===== config.mk =====
export PLATFORM = asap7
export DESIGN_NAME = pwm_gen_flat
export DESIGN_NICKNAME = d
export VERILOG_FILES = /design/src/rtl/pwm_pkg.sv /design/src/rtl/pwm_gen_if.sv /design/src/rtl/pwm_gen_tick_edge.sv /design/src/rtl/pwm_gen.sv /design/src/flat_wrapper.sv
export SDC_FILE = /design/constraint.sdc
export NUM_CORES = 1
export LEC_CHECK = 0
export BUFFER_PORTS_ARGS = -buffer_cell BUFx2_ASAP7_75t_R
export CORE_ASPECT_RATIO = 1.25
export CORE_MARGIN = 1
export CORE_UTILIZATION = 50
export CORNER = BC
export DETAILED_ROUTE_END_ITERATION = 8
export PLACE_DENSITY = 0.82
export SLEW_MARGIN = 15
export SYNTH_ARGS = -nofsm -noshare
export SYNTH_HDL_FRONTEND = slang
export SYNTH_HIERARCHICAL = 1
export SYNTH_MINIMUM_KEEP_SIZE = 0
export SYNTH_SLANG_ARGS = --single-unit

===== constraint.sdc =====
# times in ps, capacitances in fF
create_clock -name clk -period 217 [get_ports clk]
set_input_delay 43.4 -clock clk [delete_from_list [all_inputs] [get_ports clk]]
set_output_delay 43.4 -clock clk [all_outputs]
set_load 2 [all_outputs]

===== src/rtl/pwm_pkg.sv =====
// pwm_pkg: shared state type and default sizing for the PWM generator
package pwm_pkg;

    typedef enum logic [1:0] {IDLE, RUN, STOP} pwm_state_t;

    localparam int DEF_WIDTH  = 4;
    localparam int DEF_PERIOD = 10;

endpackage


===== src/rtl/pwm_gen_if.sv =====
// pwm_gen_if: duty-cycle valid/ready handshake between a controller and the PWM generator
interface pwm_gen_if
    import pwm_pkg::*;
#(
    parameter int WIDTH = DEF_WIDTH
);

    logic           duty_valid;
    logic [WIDTH:0] duty;
    logic           duty_ready;

    modport master (output duty_valid, output duty, input duty_ready);
    modport slave  (input duty_valid, input duty, output duty_ready);

endinterface


===== src/rtl/pwm_gen_tick_edge.sv =====
// tick_edge: one-clk step pulse on each rising edge of the divided tick
module tick_edge (
    input  logic clk,
    input  logic rst_n,
    input  logic tick_in,
    output logic step
);

    logic tick_q;
    logic armed;

    // armed stays low for the first clk after reset so a tick already high at release is not an edge
    always_ff @(posedge clk or negedge rst_n) begin
        if (!rst_n) begin
            tick_q <= 1'b0;
            armed  <= 1'b0;
        end else begin
            tick_q <= tick_in;
            armed  <= 1'b1;
        end
    end

    assign step = armed & tick_in & ~tick_q;

endmodule


===== src/rtl/pwm_gen.sv =====
// pwm_gen: step-counted PWM with a single-slot duty buffer applied at period boundaries
module pwm_gen
    import pwm_pkg::*;
#(
    parameter int WIDTH  = DEF_WIDTH,
    parameter int PERIOD = DEF_PERIOD
) (
    input  logic      clk,
    input  logic      rst_n,
    input  logic      tick_in,
    input  logic      en,
    pwm_gen_if.slave  bus,
    output logic      pwm_out,
    output logic      period_start,
    output logic      running
);

    localparam logic [WIDTH-1:0] LAST = WIDTH'(PERIOD - 1);
    localparam logic [WIDTH:0]   FULL = (WIDTH + 1)'(PERIOD);

    pwm_state_t     state;
    logic [WIDTH-1:0] cnt;
    logic [WIDTH-1:0] cnt_nxt;
    logic [WIDTH:0] active_duty;
    logic [WIDTH:0] active_nxt;
    logic [WIDTH:0] pending;
    logic           pend_full;
    logic           step;
    logic           wrap;
    logic           start;
    logic           load;
    logic           accept;
    logic           live_nxt;

    tick_edge u_tick (
        .clk     (clk),
        .rst_n   (rst_n),
        .tick_in (tick_in),
        .step    (step)
    );

    assign wrap   = step && (cnt == LAST);
    // a wrap in STOP only starts a period when en came back in the same clk
    assign start  = (state == IDLE) ? en : wrap && (state == RUN || en);
    assign load   = start && pend_full;
    assign accept = bus.duty_valid && !pend_full;
    // low only when the block will sit in IDLE next clk
    assign live_nxt   = (state == IDLE) ? en : !(state == STOP && !en && wrap);
    assign cnt_nxt    = (state == IDLE || wrap) ? '0 : cnt + WIDTH'(step);
    assign active_nxt = load ? pending : active_duty;

    assign bus.duty_ready = !pend_full;

    // state, counter, duty buffering and registered outputs, all judged on next-cycle values
    always_ff @(posedge clk or negedge rst_n) begin
        if (!rst_n) begin
            state        <= IDLE;
            cnt          <= '0;
            active_duty  <= '0;
            pending      <= '0;
            pend_full    <= 1'b0;
            pwm_out      <= 1'b0;
            period_start <= 1'b0;
            running      <= 1'b0;
        end else begin
            case (state)
                IDLE:    state <= en ? RUN : IDLE;
                RUN:     state <= en ? RUN : STOP;
                default: state <= en ? RUN : (wrap ? IDLE : STOP);
            endcase
            cnt          <= cnt_nxt;
            active_duty  <= active_nxt;
            if (accept)
                pending <= (bus.duty > FULL) ? FULL : bus.duty;
            pend_full    <= accept || (pend_full && !load);
            pwm_out      <= live_nxt && ({1'b0, cnt_nxt} < active_nxt);
            period_start <= start;
            running      <= live_nxt;
        end
    end

endmodule


===== src/flat_wrapper.sv =====
// flat-port wrapper written by rule: the top's interface ports become plain ports
module pwm_gen_flat import pwm_pkg::*;
#(
    parameter int WIDTH  = DEF_WIDTH,
    parameter int PERIOD = DEF_PERIOD
)
  (clk, rst_n, tick_in, en, pwm_out, period_start, running, bus_duty_valid, bus_duty, bus_duty_ready);
  pwm_gen_if #(.WIDTH(WIDTH)) bus_i ();
  input  logic clk;
  input  logic rst_n;
  input  logic tick_in;
  input  logic en;
  output logic pwm_out;
  output logic period_start;
  output logic running;
  input wire logic [$bits(bus_i.duty_valid)-1:0] bus_duty_valid;
  input wire logic [$bits(bus_i.duty)-1:0] bus_duty;
  output wire logic [$bits(bus_i.duty_ready)-1:0] bus_duty_ready;
  assign bus_i.duty_valid = bus_duty_valid;
  assign bus_i.duty = bus_duty;
  assign bus_duty_ready = bus_i.duty_ready;
  pwm_gen #(.WIDTH(WIDTH), .PERIOD(PERIOD)) u_core (.clk(clk), .rst_n(rst_n), .tick_in(tick_in), .en(en), .bus(bus_i), .pwm_out(pwm_out), .period_start(period_start), .running(running));
endmodule

==> results.cfg, run 1 <==
[status]
status = completed

[floorplan]
rows = 22
chipHeight_um = 8.16
initial_utilization_pct = 52.5
io_pins = 14
core-area_um2 = 28.9
fp.dieArea_um2 = 56.5
die_x_um = 6.93

[sta]
slew_violations = 0
finalCriticalPeriod_ps = 214
fmax_mhz = 4680
maxSlewHeadroom_pct = 79.2
skew_ps = 3.34
period_share_pct = 98.5
rsz0062_at_grt = no
setup_ws_ps = 3.20
worst_slew_pin_slew_ps = 66.7
setup_violations = 0
hold_violations = 0
fin_hold_ws_ps = 6.90

[drt]
drtIter0Drc = 36
wl_um = 254
wl_per_cell_um = 1.34
drtAntennaViolNets = 0
vias = 1007
routed_via_density = 5.33
drc = 0
first_pass_iters = 3

[worst_setup_path]
crit_top_cell = OA211x2
cp.required_ps = 248
max_stage_delay_ps = 45
cp_slowest_cell = DFFASRHQNx1
crit_path_cell_trace = INVx2 > AND3x4 > AND5x2 > OA211x2 > NAND2x1 > OA211x2 > OA222x2 > OA33x2
cp_max_fo = 6
crit_arrival_ps = 245
start_kind = flop
critPathCaptureType = flop
critical_path_class = flop to flop

[power]
clkPwrFrac_pct = 21.4
power_density_mw_per_mm2 = 15900
p_int_w = 0.000213
p_switching_w = 0.000101
switching_share_pct = 32.3
ir_drop_uv = 7140
pwr-share-comb_pct = 29.9
p_leak_nw = 9.47
seqPwrFrac_pct = 48.7

[finish]
diodes = 0
drive_above_1_share_pct = 39.3
postLayoutCoreUtil_pct = 68.3
finalNetCount = 156
area_growth_pct = 30.1
nFillCells = 166
multi_input_area_um2 = 6.14
final_area_um2 = 19.7
seq_area_um2 = 7.96

[synthesis]
yosysTopAreaCellShare_pct = 52.5
synth_warnings = 34
netlist_area_um2 = 15.2
ys_top_cells_by_area = DFFASRHQNx1 52%, INVx1 5.2%, AOI211x1 3.5%
ys_types = 31
ys_ff_latch = 21
yosysSeqAreaShare_pct = 52.5
syn_inst = 96
syn_avg_cell_area_um2 = 0.158
yosys.area.top_type = DFFASRHQNx1

[place]
place_area_um2 = 19.3
place_hpwl_um = 208
port_buffers = 13
gp_congestion = 0.535
place_ws_ps = -11.2

[cts]
clk_path_buf_depth = 2
clk_pin_slew_ps = 24
clkSinkCount = 21
cts_setup_buffers = 0
hold_buffers = 0
cts_htree_levels = 1
root_buffer = BUFx2
cts_buffers = 3
clk_latency_ps = 35
cts_tree = done

[global_routing]
grt_pass1_vias = 1016
grt_pass1_wl_um = 431
grt_max_degree = 22
grt_usage_pct = 6.05
overflow = 0

[hold_path]
hp-class = input port to flop

[flow_run]
maxCapViolations = 0
==> path summary, 6_finish.rpt <==
kind                                            start               endpoint  slack (ps)  cells past startpoint
worst max-delay path              u_core/u_tick/armed         u_core/pwm_out           3                      8
worst min-delay path                          tick_in   u_core/u_tick/tick_q           7                      1
worst max register to register    u_core/u_tick/armed         u_core/pwm_out           3                      8
worst min register to register  u_core/active_duty[4]  u_core/active_duty[4]          39                      1
max in group asynchronous                       rst_n  u_core/active_duty[4]         188                      1
min in group asynchronous                       rst_n    u_core/u_tick/armed          14                      1
==> area by class of cell <==
cell class | count | share of cell area [%]
Clock buffer | 4 | 1.48
Inverter | 21 | 4.95
Multi-Input combinational cell | 51 | 31.1
Sequential cell | 21 | 40.4
Tap cell | 44 | 6.50
Tie cell | 22 | 4.88
Timing Repair Buffer | 26 | 10.7
==> layout by cell type, fill, tap and decap left out <==
| master | n |
|---|---|
| OR2x2 | 1 |
| BUFx2 | 17 |
| OA222x2 | 1 |
| AO21x1 | 4 |
| AND5x2 | 1 |
| OA21x2 | 3 |
| BUFx3 | 12 |
| MAJx2 | 1 |
| AND3x1 | 1 |
| NAND2x2 | 1 |
| AOI211x1 | 3 |
| AOI22x1 | 2 |
| AND2x2 | 3 |
| NOR2x1 | 4 |
| DFFASRHQNx1 | 21 |
| XNOR2x2 | 2 |
| AO22x1 | 2 |
| OR2x4 | 2 |
| BUFx4f | 1 |
| OR3x2 | 1 |
| AND3x4 | 1 |
| INVx1 | 18 |
| OA33x2 | 1 |
| OA211x2 | 5 |
| INVx3 | 1 |
| NOR3x1 | 1 |
| AOI21x1 | 3 |
| XOR2x2 | 1 |
| NAND2x1 | 6 |
| OR3x1 | 1 |
| TIEHIx1 | 22 |
| INVx2 | 2 |
==> metrics by stage <==
step / std cells / power [W] / setup TNS (ps)
finish: 189 / 0.000314 / 0
global route: 189 / 0.000324 / 0
CTS: 189 / 0.000315 / 0
detailed placement: 184 / 0.000249 / -11.2
global placement: 184 / 0.000247 / -8.42
floorplan: 116 / 0.000221 / -8.41
==> power by group through the flow <==
| stage | registers, W | clock network (W) | logic [W] |
|---|---|---|---|
| after floorplan | 0.000156 | 0 | 0.0000650 |
| after global placement | 0.000156 | 0 | 0.0000907 |
| after detailed placement | 0.000157 | 0 | 0.0000921 |
| after CTS | 0.000153 | 0.0000682 | 0.0000935 |
| after global routing | 0.000154 | 0.0000718 | 0.0000979 |
| final | 0.000153 | 0.0000672 | 0.0000939 |
==> layer usage <==
metal	vias up	GRT usage [%]	routed length (um)
M2	563	11.0	81
M6	0	0	0
M5	0	2.53	8
M7	-	0	0
M1	390	-	-
M4	8	1.95	17
M3	46	13.7	146
==> flip-flops by register name, indices dropped and copies added (netlist names) <==
register,count
u_core/u_tick/tick_q,1
u_core/pend_full,1
u_core/pwm_out,1
u_core/period_start,1
u_core/cnt,4
u_core/active_duty,5
u_core/u_tick/armed,1
u_core/running,1
u_core/state,2
u_core/pending,4
==> critical path: cells and delay by family, from the launching register on <==
kind / cells / cell delay [ps]
compound gates: 4 / 103
simple gates: 3 / 54
flops: 1 / 45
buf+inv: 1 / 7
==> cells by family after synthesis <==
group	after synthesis	synth area share (%)
compound gates	23	18.9
buf+inv	23	7.88
simple gates	23	16.1
flops	21	52.5
xor+xnor	3	3.17
other cells	2	0.577
fa+ha+maj	1	0.865
==> synth_stat cells (all sizes together) <==
cell and n:
AND2 3, AND3 2, AND5 1, AO21 4
AO22 2, AOI21 3, AOI211 3, AOI22 2
BUF 2, DFFASRHQN 21, INV 21, MAJ 1
NAND2 7, NOR2 4, NOR3 1, OA21 3
OA211 4, OA222 1, OA33 1, OR2 3
OR3 2, TIEHI 2, XNOR2 2, XOR2 1
==> timing repair <==
action                                  4_1_cts  5_1_grt
pin swaps                                     1        5
cloned                                        1        0
resized for setup                             0        1
endpoints found under the setup margin        1        1
Power figures use the tool's default switching activity.
==> run 2: changes to the inputs <==
--- a/config.mk
+++ b/config.mk
@@ -6,12 +6,16 @@
 export NUM_CORES = 1
 export LEC_CHECK = 0
 export BUFFER_PORTS_ARGS = -buffer_cell BUFx2_ASAP7_75t_R
+export CAP_MARGIN = 5
+export CELL_PAD_IN_SITES_DETAIL_PLACEMENT = 1
+export CELL_PAD_IN_SITES_GLOBAL_PLACEMENT = 2
 export CORE_ASPECT_RATIO = 1.25
 export CORE_MARGIN = 1
-export CORE_UTILIZATION = 50
+export CORE_UTILIZATION = 37
 export CORNER = BC
+export CTS_BUF_LIST = BUFx8_ASAP7_75t_R
 export DETAILED_ROUTE_END_ITERATION = 8
-export PLACE_DENSITY = 0.82
+export PLACE_DENSITY = 0.86
 export SLEW_MARGIN = 15
 export SYNTH_ARGS = -nofsm -noshare
 export SYNTH_HDL_FRONTEND = slang
==> run 2 against run 1 <==
Against the previous run: via count rose by 0.40%; cell count rose by 4.8%; critical path type unchanged; core utilization fell by 17 points; register-to-register slack improved by 2 ps; worst setup slack improved by 1.9 ps; clock skew fell by 1.9 ps; critical endpoint unchanged; first-iteration DRC count rose by 33%; sequential share of layout area fell by 1.1 points; non-clock buffer count rose by 1; maximum frequency rose by 0.90%; die area rose by 25%; highest routed layer unchanged; sequential power barely moved.
==> results.cfg, run 2 (synthesis gave the netlist of run 1 again) <==
[finish]
nFillCells = 274
postLayoutCoreUtil_pct = 51.0
largestRegisters = u_core/active_duty x5, u_core/cnt x4, u_core/pending x4
layout_commonest_cell = TIEHIx1
area_growth_pct = 33.8
layout_common_cells = 22 x TIEHIx1, 21 x DFFASRHQNx1, 19 x INVx1, 14 x BUFx3, 13 x BUFx2
largest_reg_flops = 5
drive_above_1_share_pct = 39.0
stdcell_count = 198
largest-register = u_core/active_duty
diodes = 0
finalNetCount = 157

[hold_path]
hp-class = input port to flop

[cts]
cts_htree_levels = 1
cts_buffers = 3
clkSinkCount = 21
cts_tree = done
clk_latency_ps = 34
clk_path_buf_depth = 2
clk_pin_slew_ps = 11
cts_resized = 0
hold_buffers = 0
root_buffer = BUFx8

[power]
seqPwrFrac_pct = 43.1
p_switching_w = 0.000104
ir_drop_uv = 7570
power.total_w = 0.000358
clkPwrFrac_pct = 30.3
pwr-share-comb_pct = 26.6
power_density_mw_per_mm2 = 17700
p_int_w = 0.000254
switching_share_pct = 29.1
p_leak_nw = 9.82

[sta]
fmax_mhz = 4720
finalCriticalPeriod_ps = 212
fin_hold_ws_ps = 10.4
setup_tns_ps = 0
skew_ps = 1.46
setup_violations = 0
period_share_pct = 97.6
hold_violations = 0
rsz0062_at_grt = no
maxSlewHeadroom_pct = 78.9
worst_slew_pin_slew_ps = 67.4
slew_violations = 0

[drt]
wl_um = 273
first_pass_iters = 2
vias = 1011
drtIter0Drc = 48
wl_m4_um = 16
route.m3.wl_um = 158
drtAntennaViolNets = 0
m2_length_um = 92
routed_via_density = 5.11
drc = 0
wl_per_cell_um = 1.38

[place]
gp_congestion = 0.496
place_hpwl_um = 222
port_buffers = 13
dp_cells = 192

[worst_setup_path]
crit_arrival_ps = 232
max_stage_delay_ps = 42
start_kind = flop
cp_max_fo = 4
cp_slowest_cell = DFFASRHQNx1
cp.required_ps = 237
critical_path_class = flop to flop
crit_path_cell_trace = INVx2 > AND3x4 > BUFx3 > AND3x1 > XNOR2x2 > AND2x2 > AOI211x1 > MAJx2 > OA33x2
critPathCaptureType = flop

[floorplan]
fp.dieArea_um2 = 70.7
initial_utilization_pct = 38.1
core-area_um2 = 39.8
chipHeight_um = 9.16
io_pins = 14
rows = 26
die_x_um = 7.73

[global_routing]
grt_usage_pct = 5.37
overflow = 0
grt_pass1_vias = 1067
grt_max_degree = 22
grt_pass1_wl_um = 482

[status]
status = completed

[flow_run]
maxCapViolations = 0
==> run 2: cell count changes in the layout (fill, tap and decap cells not counted) <==
cell    delta
BUFx2      -4
BUFx8      +3
BUFx3      +2
BUFx4f     -1
INVx1      +1
==> run 2: stage by stage <==
| stage | instance area [um^2] | setup slack, ps |
|---|---|---|
| after floorplan | 16.1 | -8.41 |
| after global placement | 19.5 | -9.03 |
| after detailed placement | 19.5 | -11.5 |
| after CTS | 20.3 | 3.87 |
| after global routing | 20.3 | 0.731 |
| final | 20.3 | 5.11 |
==> run 2: repair_timing <==
action | in CTS | in global routing
pin swaps | 1 | 1
setup buffers | 1 | 0
cloned | 1 | 0
endpoints found under the setup margin | 1 | 1
==> run 2: critical path, delay by kind of cell, from the launching register on <==
kind / cells / cell delay, ps
compound gates: 2 / 29
xor+xnor: 1 / 28
fa+ha+maj: 1 / 19
buf+inv: 2 / 23
flops: 1 / 42
simple gates: 3 / 56
==> run 2: layout make-up <==
| type | count | area, um^2 | area share, % |
|---|---|---|---|
| clock buffers | 3 | 0.525 | 2.59 |
| flip-flops and latches | 21 | 7.96 | 39.2 |
| multi-input cells | 51 | 6.14 | 30.2 |
| repair buffers | 27 | 2.17 | 10.7 |
| well taps | 52 | 1.52 | 7.47 |
| tie cells | 22 | 0.962 | 4.74 |
| clock inverters | 1 | 0.0437 | 0.216 |
| inverters | 21 | 0.977 | 4.81 |
==> run 2: routing by layer <==
layer / share of wire, % / vias up / track usage (%)
M2: 34 / 573 / 10.3
M7: 0 / - / 0
M3: 58 / 39 / 12.1
M4: 5.9 / 7 / 1.84
M6: 0 / 0 / 0
M1: - / 392 / -
M5: 2.2 / 0 / 1.60
==> run 2: final timing paths <==
kind	startpoint	endpoint	slack (ps)	cells after the start
setup reg to reg	u_core/u_tick/armed	u_core/pwm_out	5	9
setup / recovery	u_core/u_tick/armed	u_core/pwm_out	5	9
hold reg to reg	u_core/active_duty[4]	u_core/active_duty[4]	40	1
min in group asynchronous	rst_n	u_core/u_tick/tick_q	18	1
hold / removal	tick_in	u_core/u_tick/tick_q	10	1
max in group asynchronous	rst_n	u_core/pwm_out	185	1
==> run 2: power by group through the flow <==
stage | combinational (W) | sequential [W] | clock, W
after floorplan | 0.0000650 | 0.000156 | 0
after global placement | 0.0000917 | 0.000157 | 0
after detailed placement | 0.0000928 | 0.000157 | 0
after CTS | 0.0000952 | 0.000155 | 0.000110
after global routing | 0.000101 | 0.000156 | 0.000115
final | 0.0000953 | 0.000154 | 0.000109
==> run 3: changes to the inputs <==
--- a/config.mk
+++ b/config.mk
@@ -9,13 +9,13 @@
 export CAP_MARGIN = 5
 export CELL_PAD_IN_SITES_DETAIL_PLACEMENT = 1
 export CELL_PAD_IN_SITES_GLOBAL_PLACEMENT = 2
-export CORE_ASPECT_RATIO = 1.25
 export CORE_MARGIN = 1
 export CORE_UTILIZATION = 37
 export CORNER = BC
 export CTS_BUF_LIST = BUFx8_ASAP7_75t_R
 export DETAILED_ROUTE_END_ITERATION = 8
 export PLACE_DENSITY = 0.86
+export RECOVER_POWER = 50
 export SLEW_MARGIN = 15
 export SYNTH_ARGS = -nofsm -noshare
 export SYNTH_HDL_FRONTEND = slang
==> run 3 against run 2 <==
Against the previous run: sequential power hardly changed; critical path depth is 1 lower; clock skew is 0.36 ps lower; non-clock buffer count is 2 lower; critical endpoint unchanged; highest routed layer unchanged.
==> results.cfg, run 3 (synthesis gave the netlist of run 1 again) <==
[drt]
wl_um = 258
m2_length_um = 107
wl_m4_um = 13
route.m3.wl_um = 129
routed_via_density = 5.14
drtIter0Drc = 17
vias = 976
wl_per_cell_um = 1.36
first_pass_iters = 2
drc = 0
drtAntennaViolNets = 0

[finish]
layout_commonest_cell = TIEHIx1
diodes = 0
stdcell_count = 190
drive_above_1_share_pct = 38.2
area_growth_pct = 31.5
layout_common_cells = 22 x TIEHIx1, 21 x DFFASRHQNx1, 19 x INVx1, 13 x BUFx2, 12 x BUFx3
largestRegisters = u_core/active_duty x5, u_core/cnt x4, u_core/pending x4
largest-register = u_core/active_duty
largest_reg_flops = 5
finalNetCount = 155

[global_routing]
grt_pass1_wl_um = 456
grt_max_degree = 22
grt_usage_pct = 5.20
grt_pass1_vias = 1026
overflow = 0

[sta]
worst_slew_pin_slew_ps = 67.2
period_share_pct = 98.5
maxSlewHeadroom_pct = 79.0
skew_ps = 1.10
finalCriticalPeriod_ps = 214
setup_tns_ps = 0
fmax_mhz = 4680
rsz0062_at_grt = yes
hold_violations = 0
setup_violations = 0
slew_violations = 0

[place]
port_buffers = 13
place_hpwl_um = 201
dp_cells = 185
gp_congestion = 0.482

[worst_setup_path]
r2r_cells = 8
cp.required_ps = 247
cp_max_fo = 6
start_kind = flop
r2r-start = u_core/u_tick/armed
critPathCaptureType = flop
crit_start = u_core/u_tick/armed
critical_path_class = flop to flop
crit_arrival_ps = 243

[hold_path]
hp-class = input port to flop
hp-start = tick_in
whs_path_depth = 1

[power]
power_density_mw_per_mm2 = 17700
ir_drop_uv = 4860
power.total_w = 0.000354
p_leak_nw = 9.63

[cts]
cts_setup_buffers = 0
cts_buffers = 3
hold_buffers = 0
root_buffer = BUFx8
clk_path_buf_depth = 2
cts_tree = done
cts_htree_levels = 1
clk_pin_slew_ps = 11
cts_resized = 0
clk_latency_ps = 34
clkSinkCount = 21

[floorplan]
rows = 23
core-area_um2 = 39.6
die_x_um = 8.40
fp.dieArea_um2 = 70.6
initial_utilization_pct = 38.3
io_pins = 14
chipHeight_um = 8.40

[flow_run]
maxCapViolations = 0

[status]
status = completed
[run 3: power by group]
group          internal (W)  switching [W]  leakage [nW]
registers          0.000141      0.0000137          2.42
clock network     0.0000639      0.0000463         0.473
logic             0.0000458      0.0000435          6.73
[run 3: critical path, cell delays in order (launching register included)]
cell and delay, ps:
DFFASRHQNx1 43, INVx2 8, AND3x4 19, AND5x2 25, OA211x2 31, NAND2x1 10, OA211x2 27, OA222x2 21
OA33x2 24
[run 3: layout make-up]
cell class	count	area, um^2
tap	46	1.34
clock inverter	1	0.0437
clock buffer	3	0.525
inverter	21	0.977
fill	273	19.6
multi-input combinational	51	6.14
sequential	21	7.96
tie	22	0.962
timing repair buffer	25	2.00
[run 3: repair_timing]
item | in CTS | in global routing
pin swaps | 1 | 6
endpoints found under the setup margin | 1 | 1
cloned | 1 | 0
[run 3: stage by stage]
| stage | hold WS, ps | instance area [um^2] | utilization [%] | worst slack (ps) |
|---|---|---|---|---|
| finish | 9.96 | 19.9 | 50.4 | 3.27 |
| global route | 8.98 | 19.9 | 50.4 | -0.708 |
| CTS | 9.23 | 19.9 | 50.4 | 3.37 |
| detailed placement | 40.1 | 19.3 | 48.7 | -11.4 |
| global placement | 39.2 | 19.3 | 48.7 | -8.30 |
| floorplan | 26.5 | 16.1 | - | -8.41 |
[run 3: routing by layer]
| metal | vias up | share of wire, % | global-route usage, % |
|---|---|---|---|
| M2 | 548 | 41 | 10.9 |
| M4 | 10 | 5.0 | 1.50 |
| M3 | 30 | 50 | 10.9 |
| M5 | 0 | 3.1 | 2.14 |
| M1 | 388 | - | - |
| M6 | 0 | 0 | 0 |
| M7 | - | 0 | 0 |
[run 3: path summary, 6_finish.rpt]
kind                                    endpoint  slack, ps
setup / recovery                  u_core/pwm_out          3
hold / removal              u_core/u_tick/tick_q         10
setup reg to reg                  u_core/pwm_out          3
hold reg to reg                u_core/pending[1]         39
max in group asynchronous  u_core/active_duty[3]        186
min in group asynchronous   u_core/u_tick/tick_q         19
